$ cat src/rtl/sdram_arb_pkg.sv
// Shared definitions for the SDRAM slot arbiter.
//   owner_e    : slot owner encoding reported on slot_owner
//   SLOT_LEN   : clock cycles between consecutive sync strobes
//   ADDR_W_DEF : default SDRAM word-address width
package sdram_arb_pkg;

    typedef enum logic [1:0] {
        OWN_IDLE = 2'd0,
        OWN_VID  = 2'd1,
        OWN_CPU  = 2'd2
    } owner_e;

    localparam int SLOT_LEN   = 8;
    localparam int ADDR_W_DEF = 20;

endpackage

$ cat src/rtl/sdram_cmd_slot.sv
// One-entry command buffer with valid/ready acceptance and a take strobe.
//   clk, rst_n : clock, synchronous active-low reset
//   valid/data : offered command; loaded when valid && ready
//   take       : empties the buffer (arbiter grant)
//   ready      : buffer empty
//   pending    : buffer holds a command
//   q          : buffered command
module sdram_cmd_slot
    import sdram_arb_pkg::*;
#(
    parameter int W = 8
) (
    input  logic         clk,
    input  logic         rst_n,
    input  logic         valid,
    input  logic [W-1:0] data,
    input  logic         take,
    output logic         ready,
    output logic         pending,
    output logic [W-1:0] q
);

    logic full;

    assign ready   = !full;
    assign pending = full;

    // take is only ever asserted while full, so it never collides with a load.
    always_ff @(posedge clk) begin
        if (!rst_n) begin
            full <= 1'b0;
            q    <= '0;
        end else if (take) begin
            full <= 1'b0;
        end else if (valid && !full) begin
            full <= 1'b1;
            q    <= data;
        end
    end

endmodule

$ cat src/rtl/sdram_slot_arbiter.sv
// Slot arbiter sharing one SDRAM controller port between video (read-only)
// and CPU (read/write). A command is picked at each sync boundary, driven
// to the controller for the whole slot, and its result returned at the
// following boundary.
//   clk, rst_n, sync, init_busy      : clock, sync reset, slot strobe, ctrl init
//   vid_valid/ready/addr             : video command in
//   vid_rvalid/rdata                 : video read result
//   cpu_valid/ready/we/addr/wdata/ds : CPU command in
//   cpu_rvalid/rdata                 : CPU completion (rdata meaningful for reads)
//   sd_addr/din/ds/we/oe, sd_dout    : controller port
//   slot_owner                       : owner of the current slot
//
// slot_owner | meaning
// OWN_IDLE   | nothing driven, sd_we = sd_oe = 0
// OWN_VID    | video read in flight
// OWN_CPU    | CPU read or write in flight
module sdram_slot_arbiter
    import sdram_arb_pkg::*;
#(
    parameter int ADDR_W      = ADDR_W_DEF,
    parameter int VID_MAX_RUN = 3
) (
    input  logic              clk,
    input  logic              rst_n,
    input  logic              sync,
    input  logic              init_busy,
    input  logic              vid_valid,
    output logic              vid_ready,
    input  logic [ADDR_W-1:0] vid_addr,
    output logic              vid_rvalid,
    output logic [15:0]       vid_rdata,
    input  logic              cpu_valid,
    output logic              cpu_ready,
    input  logic              cpu_we,
    input  logic [ADDR_W-1:0] cpu_addr,
    input  logic [15:0]       cpu_wdata,
    input  logic [1:0]        cpu_ds,
    output logic              cpu_rvalid,
    output logic [15:0]       cpu_rdata,
    output logic [ADDR_W-1:0] sd_addr,
    output logic [15:0]       sd_din,
    output logic [1:0]        sd_ds,
    output logic              sd_we,
    output logic              sd_oe,
    input  logic [15:0]       sd_dout,
    output logic [1:0]        slot_owner
);

    localparam int       CW      = ADDR_W + 19;
    localparam logic [2:0] MAX_RUN = 3'(VID_MAX_RUN);

    logic              vid_pending, cpu_pending;
    logic [ADDR_W-1:0] vid_q;
    logic [CW-1:0]     cpu_q;
    logic              grant_vid, grant_cpu;
    logic [2:0]        run_cnt;
    owner_e            owner;

    // Video wins unless it has already used its run while the CPU waited.
    assign grant_cpu = sync && !init_busy && cpu_pending
                       && (!vid_pending || run_cnt >= MAX_RUN);
    assign grant_vid = sync && !init_busy && vid_pending && !grant_cpu;

    sdram_cmd_slot #(.W(ADDR_W)) u_vid_slot (
        .clk     (clk),
        .rst_n   (rst_n),
        .valid   (vid_valid),
        .data    (vid_addr),
        .take    (grant_vid),
        .ready   (vid_ready),
        .pending (vid_pending),
        .q       (vid_q)
    );

    sdram_cmd_slot #(.W(CW)) u_cpu_slot (
        .clk     (clk),
        .rst_n   (rst_n),
        .valid   (cpu_valid),
        .data    ({cpu_we, cpu_ds, cpu_wdata, cpu_addr}),
        .take    (grant_cpu),
        .ready   (cpu_ready),
        .pending (cpu_pending),
        .q       (cpu_q)
    );

    assign slot_owner = owner;

    always_ff @(posedge clk) begin
        if (!rst_n) begin
            owner      <= OWN_IDLE;
            run_cnt    <= '0;
            sd_addr    <= '0;
            sd_din     <= '0;
            sd_ds      <= '0;
            sd_we      <= 1'b0;
            sd_oe      <= 1'b0;
            vid_rvalid <= 1'b0;
            vid_rdata  <= '0;
            cpu_rvalid <= 1'b0;
            cpu_rdata  <= '0;
        end else begin
            vid_rvalid <= 1'b0;
            cpu_rvalid <= 1'b0;
            if (sync) begin
                // The finishing slot returns its data even if the next one is idle.
                if (owner == OWN_VID) begin
                    vid_rvalid <= 1'b1;
                    vid_rdata  <= sd_dout;
                end
                if (owner == OWN_CPU) begin
                    cpu_rvalid <= 1'b1;
                    cpu_rdata  <= sd_dout;
                end

                if (grant_cpu) begin
                    owner   <= OWN_CPU;
                    sd_addr <= cpu_q[ADDR_W-1:0];
                    sd_din  <= cpu_q[ADDR_W+15:ADDR_W];
                    sd_ds   <= cpu_q[ADDR_W+17:ADDR_W+16];
                    sd_we   <= cpu_q[ADDR_W+18];
                    sd_oe   <= !cpu_q[ADDR_W+18];
                    run_cnt <= '0;
                end else if (grant_vid) begin
                    owner   <= OWN_VID;
                    sd_addr <= vid_q;
                    sd_din  <= '0;
                    sd_ds   <= 2'b11;
                    sd_we   <= 1'b0;
                    sd_oe   <= 1'b1;
                    if (cpu_pending && run_cnt != 3'd7)
                        run_cnt <= run_cnt + 3'd1;
                end else begin
                    // Idle: address/data/ds keep their last values.
                    owner <= OWN_IDLE;
                    sd_we <= 1'b0;
                    sd_oe <= 1'b0;
                end

                if (!cpu_pending)
                    run_cnt <= '0;
            end
        end
    end

endmodule

$ cat config.mk
export PLATFORM = ihp-sg13g2
export DESIGN_NAME = sdram_slot_arbiter
export DESIGN_NICKNAME = d
export VERILOG_FILES = /design/src/rtl/sdram_arb_pkg.sv /design/src/rtl/sdram_cmd_slot.sv /design/src/rtl/sdram_slot_arbiter.sv
export SDC_FILE = /design/constraint.sdc
export NUM_CORES = 1
export LEC_CHECK = 0
export ABC_AREA = 1
export BUFFER_PORTS_ARGS = -buffer_cell sg13g2_buf_2
export CORE_MARGIN = 20
export CORE_UTILIZATION = 55
export DETAILED_ROUTE_END_ITERATION = 7
export PLACE_DENSITY = 0.93
export SYNTH_ARGS = -nofsm -noshare
export SYNTH_HDL_FRONTEND = slang
export SYNTH_SLANG_ARGS = --single-unit
$ cat constraint.sdc
create_clock -name clk -period 2.7 [get_ports clk]
set_input_delay 0.54 -clock clk [delete_from_list [all_inputs] [get_ports clk]]
set_output_delay 0.54 -clock clk [all_outputs]
set_load 0.05 [all_outputs]
$ cat ihp-sg13g2_excerpts/config.mk
# Some lines of ihp-sg13g2/config.mk
# A value set with ?= is a default, which the design's own settings replace.
export DONT_USE_CELLS += \
sg13g2_lgcp_1 \
sg13g2_sighold \
sg13g2_slgcp_1 \
sg13g2_dfrbp_2
export MIN_ROUTING_LAYER    ?= Metal2
export MAX_ROUTING_LAYER    ?= Metal5
$ cat ihp-sg13g2_excerpts/tech.lef
# Some lines of ihp-sg13g2/lef/sg13g2_tech.lef
LAYER Metal1
  TYPE ROUTING ;
  DIRECTION HORIZONTAL ;
  PITCH 0.42 ;
  WIDTH 0.16 ;
END Metal1
LAYER Metal2
  TYPE ROUTING ;
  DIRECTION VERTICAL ;
  PITCH 0.48 ;
  WIDTH 0.20 ;
END Metal2
LAYER Metal3
  TYPE ROUTING ;
  DIRECTION HORIZONTAL ;
  PITCH 0.42 ;
  WIDTH 0.20 ;
END Metal3
LAYER Metal4
  TYPE ROUTING ;
  DIRECTION VERTICAL ;
  PITCH 0.48 ;
  WIDTH 0.20 ;
END Metal4
LAYER Metal5
  TYPE ROUTING ;
  DIRECTION HORIZONTAL ;
  PITCH 0.42 ;
  WIDTH 0.20 ;
END Metal5
# Some lines of ihp-sg13g2/lef/sg13g2_stdcell.lef
SITE CoreSite
  CLASS CORE ;
  SIZE 0.48 BY 3.78 ;
END CoreSite
$ cat ihp-sg13g2_excerpts/setRC.tcl
# Some lines of ihp-sg13g2/setRC.tcl
# kohm/um and pF/um, for estimates until the routed wires are extracted.
set_layer_rc -layer Metal2 -resistance 2.53519E-03 -capacitance 1.69121E-04
set_layer_rc -layer Metal3 -resistance 1.54329E-03 -capacitance 1.82832E-04
set_layer_rc -layer Metal4 -resistance 6.31424E-04 -capacitance 1.66454E-04
set_layer_rc -layer Metal5 -resistance 6.84051E-04 -capacitance 8.57431E-05
set_wire_rc -signal -resistance 2.07259E-03 -capacitance 1.73072E-04
set_wire_rc -clock -resistance 2.48603E-03 -capacitance 1.44812E-04
$ cat ihp-sg13g2_excerpts/cells.lib
/* Excerpt of the cell library that the flow read, with its values unchanged. Cells: for some kinds
   of gate, the type with the most instances after synthesis of run 1. Some cells of the worst setup
   path after synthesis of run 1 are included. Some of that path's arcs have their delay table, with
   only the index points near the path's slews and loads. Further tables are examples, with their
   first few index points only. Everything else is left out. */
/* ihp-sg13g2/lib/sg13g2_stdcell_typ_1p20V_25C.lib */
library (sg13g2_stdcell_typ_1p20V_25C) {
  delay_model : table_lookup;
  capacitive_load_unit (1,pf);
  leakage_power_unit : "1pW";
  time_unit : "1ns";
  voltage_unit : "1V";
  nom_temperature : 25;
  nom_voltage : 1.2;
  operating_conditions (sg13g2_stdcell_typ_1p20V_25C) {
    process : 1;
    temperature : 25;
    voltage : 1.2;
  }
  power_lut_template (POWER_7x7ds1) {
    variable_1 : input_transition_time;
    variable_2 : total_output_net_capacitance;
  }
  lu_table_template (TIMING_DELAY_7x7ds1) {
    variable_1 : input_net_transition;
    variable_2 : total_output_net_capacitance;
  }
  power_lut_template (passive_POWER_7x1ds1) {
    variable_1 : input_transition_time;
  }
  cell (sg13g2_a21oi_1) {
    area : 9.072;
    cell_leakage_power : 114.477;
    pin (Y) {
      direction : "output";
      function : "!((A1*A2)+B1)";
      max_capacitance : 0.3;
      internal_power () {
        related_pin : "B1";
        rise_power (POWER_7x7ds1) {
          index_1 ("0.0186, 0.0966, 0.174");
          index_2 ("0.001, 0.0234");
          values ( \
            "0.00220478, 0.00264468", \
            "0.00214634, 0.00240001", \
            "0.00229774, 0.00232475" \
          );
        }
      }
    }
    pin (A1) {
      direction : "input";
      capacitance : 0.00301392;
    }
    pin (A2) {
      direction : "input";
      capacitance : 0.00304949;
    }
    pin (B1) {
      direction : "input";
      capacitance : 0.00287829;
    }
  }
  cell (sg13g2_buf_4) {
    area : 14.5152;
    pin (X) {
      direction : "output";
      function : "A";
      max_capacitance : 1.2;
      timing () {
        related_pin : "A";
        timing_sense : positive_unate;
        timing_type : combinational;
        cell_fall (TIMING_DELAY_7x7ds1) {
          index_1 ("0.0186, 0.0966, 0.174");
          index_2 ("0.001, 0.0936");
          values ( \
            "0.0624446, 0.126646", \
            "0.0998451, 0.165055", \
            "0.124525, 0.191821" \
          );
        }
      }
    }
    pin (A) {
      direction : "input";
      capacitance : 0.00370215;
    }
  }
  cell (sg13g2_dfrbpq_1) {
    area : 48.9888;
    cell_leakage_power : 510.516;
    pin (Q) {
      direction : "output";
      function : "IQ";
      max_capacitance : 0.3;
    }
    pin (CLK) {
      direction : "input";
      capacitance : 0.00276968;
      internal_power () {
        rise_power (passive_POWER_7x1ds1) {
          index_1 ("0.0186, 0.0966");
          values ( \
            "0.0110468, 0.0106605" \
          );
        }
      }
    }
    pin (D) {
      direction : "input";
      capacitance : 0.00141962;
    }
    pin (RESET_B) {
      direction : "input";
      capacitance : 0.00508666;
    }
    ff (IQ,IQN) {
      clear : "RESET_B'";
      clocked_on : "CLK";
      next_state : "D";
    }
  }
  cell (sg13g2_inv_1) {
    area : 5.4432;
    cell_leakage_power : 63.0032;
    pin (Y) {
      direction : "output";
      function : "!(A)";
      max_capacitance : 0.3;
    }
    pin (A) {
      direction : "input";
      capacitance : 0.00286745;
    }
  }
  cell (sg13g2_inv_4) {
    area : 10.8864;
    pin (Y) {
      direction : "output";
      function : "!(A)";
      max_capacitance : 1.2;
      timing () {
        related_pin : "A";
        timing_sense : negative_unate;
        timing_type : combinational;
        cell_rise (TIMING_DELAY_7x7ds1) {
          index_1 ("0.0186, 0.0966, 0.174");
          index_2 ("0.001, 0.0936");
          values ( \
            "0.01671, 0.0844096", \
            "0.031066, 0.126824", \
            "0.0379709, 0.16034" \
          );
        }
      }
    }
    pin (A) {
      direction : "input";
      capacitance : 0.0112211;
    }
  }
  cell (sg13g2_nand3_1) {
    area : 9.072;
    pin (Y) {
      direction : "output";
      function : "!(A*B*C)";
      max_capacitance : 0.3;
      timing () {
        related_pin : "C";
        timing_sense : negative_unate;
        timing_type : combinational;
        cell_fall (TIMING_DELAY_7x7ds1) {
          index_1 ("0.0186, 0.0966, 0.174");
          index_2 ("0.001, 0.0234, 0.039");
          values ( \
            "0.0571511, 0.192513, 0.285443", \
            "0.0828929, 0.223763, 0.317191", \
            "0.099889, 0.250183, 0.344842" \
          );
        }
      }
    }
    pin (A) {
      direction : "input";
      capacitance : 0.00287977;
    }
    pin (B) {
      direction : "input";
      capacitance : 0.00300949;
    }
    pin (C) {
      direction : "input";
      capacitance : 0.00297917;
    }
  }
  cell (sg13g2_nor2_2) {
    area : 10.8864;
    pin (Y) {
      direction : "output";
      function : "!(A+B)";
      max_capacitance : 0.3;
      timing () {
        related_pin : "B";
        timing_sense : negative_unate;
        timing_type : combinational;
        cell_rise (TIMING_DELAY_7x7ds1) {
          index_1 ("0.0186, 0.0966, 0.174");
          index_2 ("0.001, 0.0234, 0.039");
          values ( \
            "0.0310609, 0.0993172, 0.144975", \
            "0.0515849, 0.133242, 0.179925", \
            "0.062146, 0.161613, 0.212425" \
          );
        }
      }
    }
    pin (A) {
      direction : "input";
      capacitance : 0.00580332;
    }
    pin (B) {
      direction : "input";
      capacitance : 0.00560432;
    }
  }
  cell (sg13g2_nor2b_1) {
    area : 9.072;
    cell_leakage_power : 130.258;
    pin (Y) {
      direction : "output";
      function : "!(A+!B_N)";
      max_capacitance : 0.3;
      timing () {
        related_pin : "A";
        timing_sense : negative_unate;
        timing_type : combinational;
        cell_rise (TIMING_DELAY_7x7ds1) {
          index_1 ("0.0186, 0.0966");
          index_2 ("0.001, 0.0234");
          values ( \
            "0.035322, 0.168088", \
            "0.0582541, 0.20336" \
          );
        }
      }
    }
    pin (A) {
      direction : "input";
      capacitance : 0.00292348;
    }
    pin (B_N) {
      direction : "input";
      capacitance : 0.00226593;
    }
  }
  cell (sg13g2_o21ai_1) {
    area : 9.072;
    cell_leakage_power : 126.64;
    pin (Y) {
      direction : "output";
      function : "!((A1+A2)*B1)";
      max_capacitance : 0.3;
    }
    pin (A1) {
      direction : "input";
      capacitance : 0.00337155;
    }
    pin (A2) {
      direction : "input";
      capacitance : 0.0033406;
    }
    pin (B1) {
      direction : "input";
      capacitance : 0.00320963;
    }
  }
}
== Word level (Yosys, flattened, before mapping) ==
Index checks and enable logic that the tools add are counted.
Operators by class
  order comparisons: 1
  add/sub/neg operators: 1
  shifts and indexed selects: 0
  bitwise operators: 3
  eq/ne operators: 5
  mux-type cells: 17
  divide/modulo/power cells: 0
  $mul: 0
  reduce and logical (&&, ||, !) cells: 24
Operator list (number)
  20-bit 2-to-1 mux: 2
  16-bit 2-to-1 mux: 2
  3-bit 2-to-1 mux: 4
  2-bit AND reduction: 6
  3-bit != test (second input constant): 3
  1-bit logical AND: 8
  1-bit 2-to-1 mux: 6
  2-bit 2-to-1 mux: 3
  1-bit zero test: 5
  2-bit OR reduction: 2
  3-bit by 1-bit adder with 3-bit output (second input constant): 1
  3-bit by 2-bit >= comparator with 1-bit output (second input constant): 1
  1-bit inverter: 3
  3-bit AND reduction: 1
  2-bit by 1-bit equality test with 1-bit output (second input constant): 1
  2-bit equality test (second input constant): 1
  2-bit nonzero test: 1
  1-bit logical OR: 1
Storage, ports and cells
  bits in registers: 140
  memories: 0
  input port bits: 81
  output and inout port bits: 78
  bits in writable memories: 0
  word-level logic and storage cells: 66
  bits in read-only memories: 0
  bits in latches: 0

== Logic depth before layout (Yosys ltp) ==
Gate-level depths: netlist of run 1.
  word-level depth: 9
  mapped depth: 10
  mapped depth without buffers: 8

== Modules after synthesis ==
Synthesis of run 1 repeated with hierarchy kept, for this count alone.
Unflattened totals
  cells, all modules: 841
  area, all modules: 12913.1 um2
By module, submodules not included
  sdram_slot_arbiter: seq. area each 3870.1 um2, cells each 445, times used 1, area each 7244.9 um2
  sdram_cmd_slot (u_cpu_slot): seq. area each 1959.6 um2, cells each 260, times used 1, area each 3712.3 um2
  sdram_cmd_slot (u_vid_slot): seq. area each 1028.8 um2, cells each 136, times used 1, area each 1955.9 um2

== Least setup slack after synthesis of run 1 ==
No wires, ideal clock.
  path kind: input -> register
  start point: input port sync
  end point: register sd_addr[11]
  arrival time: 1.121 ns
  data required time: 2.580 ns
  buffers on the path: 2
  stages: 10
  setup time: 0.120 ns
  slack: 1.460 ns
  cell sequence: inv_4 -> nor2_2 -> nand2_1 -> buf_4 -> inv_4 -> buf_8 -> nand3_1 -> nand2_1 -> nor2_1 -> nor2b_1
On the way
  cells in the longest elaborated chain, start to end: 7
  elaborated cells between the ends (all ways): 9
  those cells by class: mux (1); reduce/logical (8)
RTL lines
  start: declaration: line sdram_slot_arbiter.sv:25  | input logic sync,
  1-bit logical AND: line sdram_slot_arbiter.sv:60, sdram_slot_arbiter.sv:62
  1-bit logical AND: line sdram_slot_arbiter.sv:60  | assign grant_cpu = sync && !init_busy && cpu_pending
  1-bit logical AND: line sdram_slot_arbiter.sv:61  | && (!vid_pending || run_cnt >= MAX_RUN);
  1-bit zero test: line sdram_slot_arbiter.sv:62  | assign grant_vid = sync && !init_busy && vid_pending && !grant_cpu;
  1-bit logical AND: line sdram_slot_arbiter.sv:62
  2-bit nonzero test (no source line)
  2-bit AND reduction (no source line)
  end signal: assignment: line sdram_slot_arbiter.sv:117  | sd_addr <= cpu_q[ADDR_W-1:0];
  end signal: assignment: line sdram_slot_arbiter.sv:125  | sd_addr <= vid_q;
  end: declaration: line sdram_slot_arbiter.sv:40  | output logic [ADDR_W-1:0] sd_addr,
Parallel ways exist; a longest one is shown, timed or not.
A chain may end at the register's enable or synchronous reset.

== Worst setup path after layout of run 1 ==
  start point: register u_vid_slot.full, in the netlist u_vid_slot.pending
  end point: register sd_din[9]
On the way
  cells in the longest elaborated chain, start to end: 7
  elaborated cells between the ends (all ways): 9
  those cells by class: mux (1); reduce/logical (8)
RTL lines
  start: declaration: line sdram_cmd_slot.sv:23  | logic full;
  start signal: assignment: line sdram_cmd_slot.sv:31  | full <= 1'b0;
  start signal: assignment: line sdram_cmd_slot.sv:34  | full <= 1'b0;
  start signal: assignment: line sdram_cmd_slot.sv:36  | full <= 1'b1;
  1-bit zero test: line sdram_slot_arbiter.sv:61
  1-bit logical OR: line sdram_slot_arbiter.sv:61
  1-bit logical AND: line sdram_slot_arbiter.sv:61
  1-bit zero test: line sdram_slot_arbiter.sv:62
  1-bit logical AND: line sdram_slot_arbiter.sv:62
  2-bit nonzero test (no source line)
  2-bit AND reduction (no source line)
  end signal: assignment: line sdram_slot_arbiter.sv:118  | sd_din <= cpu_q[ADDR_W+15:ADDR_W];
  end: declaration: line sdram_slot_arbiter.sv:41  | output logic [15:0] sd_din,
Parallel ways exist; a longest one is shown, timed or not.

== Use of the excerpt's cells after synthesis of run 1 ==
Cells by type
  dfrbpq_1: number 140, total area 6858.4 um2
  a21oi_1: number 118, total area 1070.5 um2
  inv_1: number 100, total area 544.3 um2
  o21ai_1: number 96, total area 870.9 um2
  nor2b_1: number 44, total area 399.2 um2
  nand3_1: number 39, total area 353.8 um2
  buf_4: number 5, total area 72.6 um2
  inv_4: number 3, total area 32.7 um2
  nor2_2: number 1, total area 10.9 um2
  other types (11): number 147, total area 1206.6 um2
  all cells: number 693, total area 11419.8 um2

== Slew, load and delay along the worst setup path after synthesis of run 1 ==
No wires, ideal clock.
Start of the path
  path kind: input -> register
  input arrival: 0.5400 ns
Arc by arc
  inv_4: arc A -> Y, transitions rise -> fall, input transition 0.0000 ns, load 0.0226 pF, arc delay 0.0239 ns
  nor2_2: arc B -> Y, transitions fall -> rise, input transition 0.0202 ns, load 0.0198 pF, arc delay 0.0890 ns
  nand2_1: arc A -> Y, transitions rise -> fall, input transition 0.0985 ns, load 0.0036 pF, arc delay 0.0661 ns
  buf_4: arc A -> X, transitions fall -> fall, input transition 0.0474 ns, load 0.0387 pF, arc delay 0.1025 ns
  inv_4: arc A -> Y, transitions fall -> rise, input transition 0.0445 ns, load 0.0174 pF, arc delay 0.0351 ns
  buf_8: arc A -> X, transitions rise -> rise, input transition 0.0298 ns, load 0.0310 pF, arc delay 0.0731 ns
  nand3_1: arc C -> Y, transitions rise -> fall, input transition 0.0293 ns, load 0.0028 pF, arc delay 0.0719 ns
  nand2_1: arc A -> Y, transitions fall -> rise, input transition 0.0671 ns, load 0.0030 pF, arc delay 0.0427 ns
  nor2_1: arc A -> Y, transitions rise -> fall, input transition 0.0394 ns, load 0.0028 pF, arc delay 0.0369 ns
  nor2b_1: arc A -> Y, transitions fall -> rise, input transition 0.0241 ns, load 0.0014 pF, arc delay 0.0394 ns
End of the path
  arrival time: 1.1206 ns
  data required time: 2.5804 ns
  slack: 1.4598 ns

==> flow_summary.json, run 1 <==
{
  "syn_area_um2": 11400,
  "route.detailed.drc": 0,
  "root_buffer": "buf_8",
  "die_height_um": 184,
  "area.growth.synth_to_final_pct": 35.3,
  "cts_buffer_depth": 3,
  "netlist_top_cells_count": "dfrbpq_1 (140), a21oi_1 (118), inv_1 (100)",
  "cts_buffers": 49,
  "p_int_mw": 4.79,
  "p_comb_share_pct": 5.4,
  "clkTransAtPathRegs_ns": 0.03,
  "dp_hpwl_um": 19400,
  "via_count": 5730,
  "finClkSkew_ns": 0.0181,
  "grt_setup_unrepaired": "false",
  "antenna_found_initial": 0,
  "yosysMostFrequentCell": "dfrbpq_1",
  "finalNetCount": 1136,
  "required_ns": 2.94,
  "worstHoldPathCells": 2,
  "final_max_slew_viol_count": 0,
  "crit_fanout": 8,
  "fill_cells": 797,
  "grt_pass1_vias": 5730,
  "synth.largest_area_cell": "dfrbpq_1",
  "yosys_warnings": 1,
  "setup.worst_path.end_class": "flop",
  "grt_overflow_total": 0,
  "switching_share_pct": 17.1,
  "grt_pass1_wl_um": 38900,
  "worst_pin_slew_ns": 0.290,
  "insertion_delay_ns": 0.37,
  "fin_tns_setup_ns": 0,
  "n_antenna_cell": 0,
  "grt_max_degree": 17,
  "synth_area_per_cell_um2": 16.5,
  "cts_tree": "built",
  "fp.dieArea_um2": 33900,
  "critPathArrivalTime_ns": 1.67,
  "fp.coreArea_um2": 20100,
  "fin_cells": 1065,
  "wl_per_cell_um": 23.8,
  "slew_headroom_pct": 88.4,
  "seqPwrFrac_pct": 51.2,
  "synthCells": 693,
  "ys_seq_area_share_pct": 60.1,
  "die_x_um": 184,
  "drive_above_1_share_pct": 20.1,
  "cts_setup_buffers": 0,
  "cts.sinks": 140,
  "status": "finished with violations",
  "cts.htree.levels": 5,
  "taps": 0,
  "drtIter0Drc": 457,
  "setup_viol": 0,
  "row_count": 37,
  "ios": 159,
  "p_clk_share_pct": 43.5,
  "gp_congestion": 0.524,
  "worst-setup-path-type": "flop to flop",
  "ctsHoldBuffers": 0,
  "violations": "fanout limit",
  "p_leak_nw": 408,
  "port_buffers": 158,
  "power.switching_uw": 989,
  "ys_types": 20,
  "track_usage_pct": 10.1,
  "cp-start-kind": "flop",
  "power_density_nw_per_um2": 374,
  "routed_wirelength_um": 25300,
  "period_minus_slack_ns": 1.43,
  "antenna_left": 0,
  "synth_top_cell_area_share_pct": 60.1,
  "start_util_pct": 56.9,
  "rr_worst_depth": 7,
  "cts_resized": 0,
  "max_freq_mhz": 700,
  "fin_crit_sh_pct": 52.9,
  "hold_violations": 0,
  "synth_area_leaders": "dfrbpq_1 (60%), a21oi_1 (9.4%), o21ai_1 (7.6%)",
  "ys_seq_elements": 140,
  "peakVddDrop_v": 0.00482,
  "hp-class": "flop to flop",
  "drv_fanout": 1,
  "dp_cells": 1004,
  "cap_violations": 0,
  "firstDrtPassIters": 5,
  "viasPerCell": 5.38,
  "yosys_most_used_dff": "dfrbpq_1"
}
==> worst paths after layout <==
check / slack (ns) / from / to
worst max-delay path: 1.27 / u_vid_slot.pending$_SDFFE_PP0P_ / sd_din[9]$_SDFFE_PN0P_
worst min-delay path: 0.29 / cpu_rdata[9]$_SDFFE_PN0P_ / cpu_rdata[9]$_SDFFE_PN0P_
worst max register to register: 1.27 / u_vid_slot.pending$_SDFFE_PP0P_ / sd_din[9]$_SDFFE_PN0P_
worst min register to register: 0.29 / cpu_rdata[9]$_SDFFE_PN0P_ / cpu_rdata[9]$_SDFFE_PN0P_
==> layout by cell type, fill, tap and decap left out, types with 33 or more instances in the layout <==
cell type and n:
buf_2 159, dfrbpq_1 140, tiehi 140, a21oi_1 118, inv_1 112, o21ai_1 96
buf_1 69, nand2_1 44, nor2b_1 44, nand3_1 39, buf_8 33
==> layout make-up <==
class	count	area, um^2	share of cell area (%)
flip-flops and latches	140	6860	44.4
repair buffers	228	1940	12.6
inverters	103	577	3.73
multi-input cells	393	3490	22.6
clock buffers	49	1500	9.73
tie cells	140	1020	6.58
clock inverters	12	65.3	0.423
==> power by group through the flow <==
stage	registers (mW)	clock network, mW	logic [mW]
floorplan	3.00	0	0.162
global placement	2.98	0	0.287
detailed placement	2.98	0	0.298
CTS	2.96	2.52	0.302
global route	2.96	2.63	0.342
finish	2.96	2.51	0.309
==> cells by family after synthesis <==
| logic type | count (synthesis) | synth area share [%] |
|---|---|---|
| simple gates | 179 | 13.5 |
| buf+inv | 159 | 9.34 |
| flops | 140 | 60.1 |
| other cells | 1 | 0.0636 |
| compound gates | 214 | 17.0 |
==> sequential cells by signal, summed over array words and instances, names as in the netlist <==
register / cells
sd_addr: 20
u_vid_slot.q: 20
vid_rvalid: 1
u_cpu_slot.pending: 1
sd_we: 1
vid_rdata: 16
cpu_rvalid: 1
sd_ds: 2
run_cnt: 3
u_vid_slot.pending: 1
sd_din: 16
cpu_rdata: 16
slot_owner: 2
u_cpu_slot.q: 39
sd_oe: 1
==> layer usage <==
layer	track usage, %	routed length (um)	vias to the layer above
Metal1	-	-	2976
Metal4	0.375	1180	0
Metal2	27.9	14400	2569
Metal3	13.8	9770	185
Metal5	0	0	-
==> metrics by stage <==
step                      setup slack (ns)  util, %  power, mW  hold WS (ns)  cell area (um^2)
after global routing                  1.14     77.0       5.94         0.294             15500
after CTS                             1.29     77.0       5.78         0.288             15500
after global placement                1.03     69.2       3.26         0.274             13900
after detailed placement             0.969     69.2       3.28         0.281             13900
final                                 1.27     77.0       5.78         0.285             15500
after floorplan                       1.46        -       3.16         0.264             12400
==> critical path, stage by stage (launching register included) <==
cell	delay (ns)
dfrbpq_1	0.23
nand3_1	0.16
nand3_1	0.14
buf_1	0.19
buf_1	0.17
buf_1	0.18
nand3_1	0.13
a21oi_1	0.10
(Power assumes the default switching activity.)
==> run 2: changes to the inputs <==
Settings changed: CORE_UTILIZATION 55 to 54, PLACE_DENSITY 0.93 to 0.92.
Clock period 2.7 ns to 1.5 ns, I/O delays scaled along.
==> flow_summary.json, run 2 (synthesized netlist as in run 1, its figures left out) <==
{
  "die_x_um": 185,
  "final-seq-area_um2": 6860,
  "p_comb_share_pct": 5.4,
  "wirelength_metal2_um": 14400,
  "peakVddDrop_v": 0.0169,
  "final_cell_mix": "buf_2 (165), dfrbpq_1 (140), tiehi (140), a21oi_1 (118), inv_1 (112)",
  "finClkSkew_ns": 0.0185,
  "cts_setup_buffers": 0,
  "max_freq_mhz": 765,
  "die_height_um": 185,
  "gp_congestion": 0.519,
  "grt_pass1_vias": 5777,
  "slew_headroom_pct": 87.8,
  "multi_input_area_um2": 3490,
  "cp-start-kind": "flop",
  "grt_setup_unrepaired": "false",
  "power_density_nw_per_um2": 670,
  "grt_overflow_total": 0,
  "p_int_mw": 8.64,
  "worst_pin_slew_ns": 0.306,
  "clkTransAtPathRegs_ns": 0.03,
  "fin_tns_setup_ns": 0,
  "routed_wirelength_um": 25700,
  "ctsHoldBuffers": 0,
  "fp.dieArea_um2": 34400,
  "finalNetCount": 1146,
  "grt_pass1_wl_um": 39200,
  "cts.htree.levels": 5,
  "viasPerCell": 5.31,
  "largest_reg_flops": 39,
  "rr_worst_depth": 6,
  "power.switching_mw": 1.79,
  "taps": 0,
  "reg_top3": "u_cpu_slot.q: 39 flops, sd_addr: 20 flops, u_vid_slot.q: 20 flops",
  "worst-setup-path-type": "flop to flop",
  "area.growth.synth_to_final_pct": 36.3,
  "ios": 159,
  "fin_crit_sh_pct": 87.1,
  "n_antenna_cell": 0,
  "status": "finished with violations",
  "largest-register": "u_cpu_slot.q",
  "wl_per_cell_um": 23.9,
  "insertion_delay_ns": 0.38,
  "start_util_pct": 56.3,
  "port_buffers": 158,
  "p_clk_share_pct": 43.5,
  "antenna_left": 0,
  "row_count": 37,
  "root_buffer": "buf_8",
  "dp_hpwl_um": 19600,
  "dr_wl_metal3_um": 9870,
  "cts_buffers": 49,
  "fill_cells": 838,
  "final_max_slew_viol_count": 0,
  "route.detailed.drc": 0,
  "routed-wl-metal4_um": 1380,
  "hp-class": "primary input to flop",
  "antenna_found_initial": 0,
  "crit_fanout": 8,
  "drv_fanout": 1,
  "final_common_cell": "buf_2",
  "cts_buffer_depth": 3,
  "cts.sinks": 140,
  "setup.worst_path.end_class": "flop",
  "drtIter0Drc": 381,
  "post-place-ws_ns": 0.0823,
  "track_usage_pct": 10.2,
  "cts_resized": 0,
  "violations": "fanout limit",
  "fp.coreArea_um2": 20300,
  "via_count": 5712,
  "setup_viol": 0,
  "cts_tree": "built",
  "required_ns": 1.73,
  "period_minus_slack_ns": 1.31,
  "hold_violations": 0,
  "switching_share_pct": 17.1,
  "worstHoldPathCells": 3,
  "cap_violations": 0,
  "grt_max_degree": 17,
  "worst_slack_ns": 0.193,
  "p_leak_nw": 412,
  "critPathArrivalTime_ns": 1.54,
  "seqPwrFrac_pct": 51.1,
  "drive_above_1_share_pct": 20.7,
  "firstDrtPassIters": 5
}
==> run 2: changes by cell type in the layout (fill, tap and decap cells not counted) <==
cell   previous run  this run
buf_8            33        35
buf_1            69        71
buf_2           159       165
==> run 2: worst paths after layout <==
kind	slack, ns	start	end
min reg2reg	0.28	run_cnt[2]$_SDFFE_PN0P_	run_cnt[2]$_SDFFE_PN0P_
max reg2reg	0.19	u_vid_slot.pending$_SDFFE_PP0P_	sd_din[8]$_SDFFE_PN0P_
max	0.19	u_vid_slot.pending$_SDFFE_PP0P_	sd_din[8]$_SDFFE_PN0P_
min	0.09	cpu_addr[5]	u_cpu_slot.q[5]$_SDFFE_PN0P_
==> run 2: layout make-up <==
cell class | instances | area share [%]
timing repair buffer | 238 | 13.2
inverter | 103 | 3.71
tie | 140 | 6.53
clock inverter | 12 | 0.420
multi-input combinational | 393 | 22.4
clock buffer | 49 | 9.66
sequential | 140 | 44.1
==> run 2: critical path: stages, from the launching register on <==
cell and delay [ns]:
dfrbpq_1 0.23, nand3_1 0.24, nand3_1 0.14, buf_2 0.17
buf_1 0.20, nand3_1 0.10, a21oi_1 0.08
==> run 2: power groups by stage <==
stage               Combinational [mW]  Sequential, mW  Clock, mW
global route                     0.626            5.34       4.75
floorplan                        0.292            5.40          0
finish                           0.563            5.33       4.53
detailed placement               0.546            5.37          0
CTS                              0.553            5.33       4.57
global placement                 0.530            5.36          0
==> run 2: through the flow <==
step                      total power [mW]  hold WS [ns]  instances  utilization, %  instance area, um^2
after floorplan                       5.70         0.264        832               -                12400
after global placement                5.89         0.274       1014            69.0                14000
after detailed placement              5.91         0.278       1014            69.0                14000
after CTS                             10.4        0.0664       1075            76.8                15600
after global routing                  10.7        0.0467       1075            76.8                15600
final                                 10.4        0.0896       1075            76.8                15600
==> run 2: routing by layer <==
metal	part of all wire (%)	vias to the layer above	GRT usage [%]
Metal5	0.082	-	0
Metal4	5.4	5	0.553
Metal1	-	2987	-
Metal3	38	183	14.0
Metal2	56	2537	28.0
==> run 3: changes to the inputs <==
Settings changed: ABC_AREA 1 to default.
==> flow_summary.json, run 3 <==
{
  "row_count": 37,
  "hold_violations": 0,
  "finalNetCount": 1043,
  "synthXorXnorAreaFrac_pct": 0,
  "seqPwrFrac_pct": 50.8,
  "ys_seq_area_share_pct": 61.2,
  "reg_top3": "u_cpu_slot.q: 39 flops, sd_addr: 20 flops, u_vid_slot.q: 20 flops",
  "ctsHoldBuffers": 0,
  "ios": 159,
  "largest-register": "u_cpu_slot.q",
  "final_area_um2": 15300,
  "taps": 0,
  "worst_pin_slew_ns": 0.304,
  "cts_setup_buffers": 0,
  "yosys_warnings": 1,
  "final_common_cell": "buf_2",
  "required_ns": 1.72,
  "ys_seq_elements": 140,
  "synth.largest_area_cell": "dfrbpq_1",
  "synth_compound_area_share_pct": 12.1,
  "cts_resized": 0,
  "synth_comb_area_leader": "simple AND/OR/NAND/NOR gates",
  "route.detailed.drc": 0,
  "synth_area_leaders": "dfrbpq_1 (61%), a21oi_1 (5.6%), mux2_1 (5.2%)",
  "grt_max_degree": 17,
  "p_comb_share_pct": 5.6,
  "r2r_setup_slack_ns": 0.26,
  "via_count": 5211,
  "status": "finished with violations",
  "final_cell_mix": "buf_2 (166), dfrbpq_1 (140), tiehi (140), a21oi_1 (69), nand2b_1 (62)",
  "p_int_mw": 8.64,
  "r2r-start": "u_cpu_slot.pending$_SDFFE_PP0P_",
  "gp_congestion": 0.557,
  "start_util_pct": 55.8,
  "cap_violations": 0,
  "fin_crit_sh_pct": 82.6,
  "dr_wl_metal3_um": 10600,
  "max_freq_mhz": 807,
  "yosys_most_used_dff": "dfrbpq_1",
  "switching_share_pct": 17.1,
  "post-place-ws_ns": 0.150,
  "final_max_slew_viol_count": 0,
  "grt_overflow_total": 0,
  "die_height_um": 184,
  "netlist_top_cells_count": "dfrbpq_1 (140), a21oi_1 (69), nand2b_1 (62)",
  "grt_pass1_vias": 5413,
  "drtIter0Drc": 258,
  "fin_tns_setup_ns": 0,
  "peakVddDrop_v": 0.0218,
  "power.switching_mw": 1.78,
  "wl_per_cell_um": 26.2,
  "synth-simple-area-share_pct": 14.5,
  "dp_hpwl_um": 18800,
  "power.total_mw": 10.4,
  "setup_viol": 0,
  "power_density_nw_per_um2": 683,
  "crit_fanout": 8,
  "clkTransAtPathRegs_ns": 0.03,
  "worst-setup-path-type": "flop to flop",
  "worst_slack_ns": 0.261,
  "port_buffers": 158,
  "routed_wirelength_um": 25400,
  "insertion_delay_ns": 0.37,
  "syn_area_um2": 11200,
  "min_to": "u_cpu_slot.q[23]$_SDFFE_PN0P_",
  "viasPerCell": 5.36,
  "synth_area_per_cell_um2": 18.8,
  "cts.htree.levels": 5,
  "largest_reg_flops": 39,
  "hp-start": "cpu_wdata[3]",
  "drv_fanout": 1,
  "synthCells": 596,
  "die_x_um": 184,
  "cts.sinks": 140,
  "cts_tree": "built",
  "fp.coreArea_um2": 20100,
  "grt_pass1_wl_um": 38700,
  "dpl-instance-area_um2": 13700,
  "utilization_pct": 76.0,
  "hold_ws_ns": 0.105,
  "fp.dieArea_um2": 33900,
  "yosysMostFrequentCell": "dfrbpq_1",
  "rr_worst_depth": 5,
  "antenna_left": 0,
  "p_leak_nw": 425,
  "cts_buffers": 49,
  "wirelength_metal2_um": 13900,
  "ys_types": 24,
  "period_minus_slack_ns": 1.24,
  "drive_above_1_share_pct": 22.8,
  "fin_cells": 972,
  "routed-wl-metal4_um": 882,
  "area.growth.synth_to_final_pct": 36.1,
  "finClkSkew_ns": 0.00798,
  "grt_setup_unrepaired": "false",
  "antenna_found_initial": 0,
  "critPathArrivalTime_ns": 1.46,
  "cp-start-kind": "flop",
  "violations": "fanout limit",
  "firstDrtPassIters": 4,
  "synth_top_cell_area_share_pct": 61.2,
  "worstHoldPathCells": 3,
  "muxShareOfSynthArea_pct": 5.18,
  "slew_headroom_pct": 87.9,
  "dp_cells": 911,
  "cts_buffer_depth": 3,
  "track_usage_pct": 10.2,
  "setup.worst_path.end_class": "flop",
  "p_clk_share_pct": 43.6,
  "n_antenna_cell": 0,
  "root_buffer": "buf_8",
  "hp-class": "primary input to flop",
  "r2r_end": "sd_addr[16]$_SDFFE_PN0P_"
}
[run 3: critical path: stages, from the launching register on]
cell and delay, ns:
dfrbpq_1 0.28, nand3b_1 0.16, a21oi_1 0.11, buf_1 0.21
buf_1 0.23, a221oi_1 0.12
[run 3: how the worst max path moves through the flow]
stage | depth (start not counted) | endpoint | slack (ns) | start
2_1_floorplan | 5 | cpu_rdata[6]$_SDFFE_PN0P_ | 0.42 | slot_owner[0]$_SDFFE_PN0P_
3_3_place_gp | 6 | sd_addr[1]$_SDFFE_PN0P_ | 0.21 | sync
3_5_place_dp | 6 | sd_addr[4]$_SDFFE_PN0P_ | 0.15 | sync
4_1_cts | 5 | sd_addr[16]$_SDFFE_PN0P_ | 0.27 | u_cpu_slot.pending$_SDFFE_PP0P_
5_1_grt | 5 | sd_addr[16]$_SDFFE_PN0P_ | 0.21 | u_cpu_slot.pending$_SDFFE_PP0P_
6_report | 5 | sd_addr[16]$_SDFFE_PN0P_ | 0.26 | u_cpu_slot.pending$_SDFFE_PP0P_
[run 3: final cells by class]
type	instances	area, um^2
clock buffer	49	1500
clock inverter	12	65.3
fill	794	4820
inverter	48	261
multi-input combinational	359	3570
sequential	140	6860
tie	140	1020
timing repair buffer	224	1980
[run 3: power groups by stage]
stage / Clock (mW) / Sequential, mW / Combinational, mW
after floorplan: 0 / 5.39 / 0.298
after global placement: 0 / 5.33 / 0.552
after detailed placement: 0 / 5.33 / 0.564
after CTS: 4.56 / 5.30 / 0.574
after global routing: 4.75 / 5.30 / 0.639
final: 4.55 / 5.30 / 0.585
[run 3: cell families (layout without fill, tap and decap cells)]
| kind of cell | count (synthesis) | count (layout) |
|---|---|---|
| AO/OA/AOI/OAI | 134 | 134 |
| flip-flops | 140 | 140 |
| AND/OR/NAND/NOR | 193 | 193 |
| multiplexers | 32 | 32 |
| buffers and inverters | 96 | 333 |
| other | 1 | 140 |
[run 3: layer usage]
| layer | share of wire (%) | GRT usage [%] |
|---|---|---|
| Metal5 | 0 | 0 |
| Metal4 | 3.5 | 0.121 |
| Metal3 | 42 | 15.2 |
| Metal2 | 55 | 26.9 |
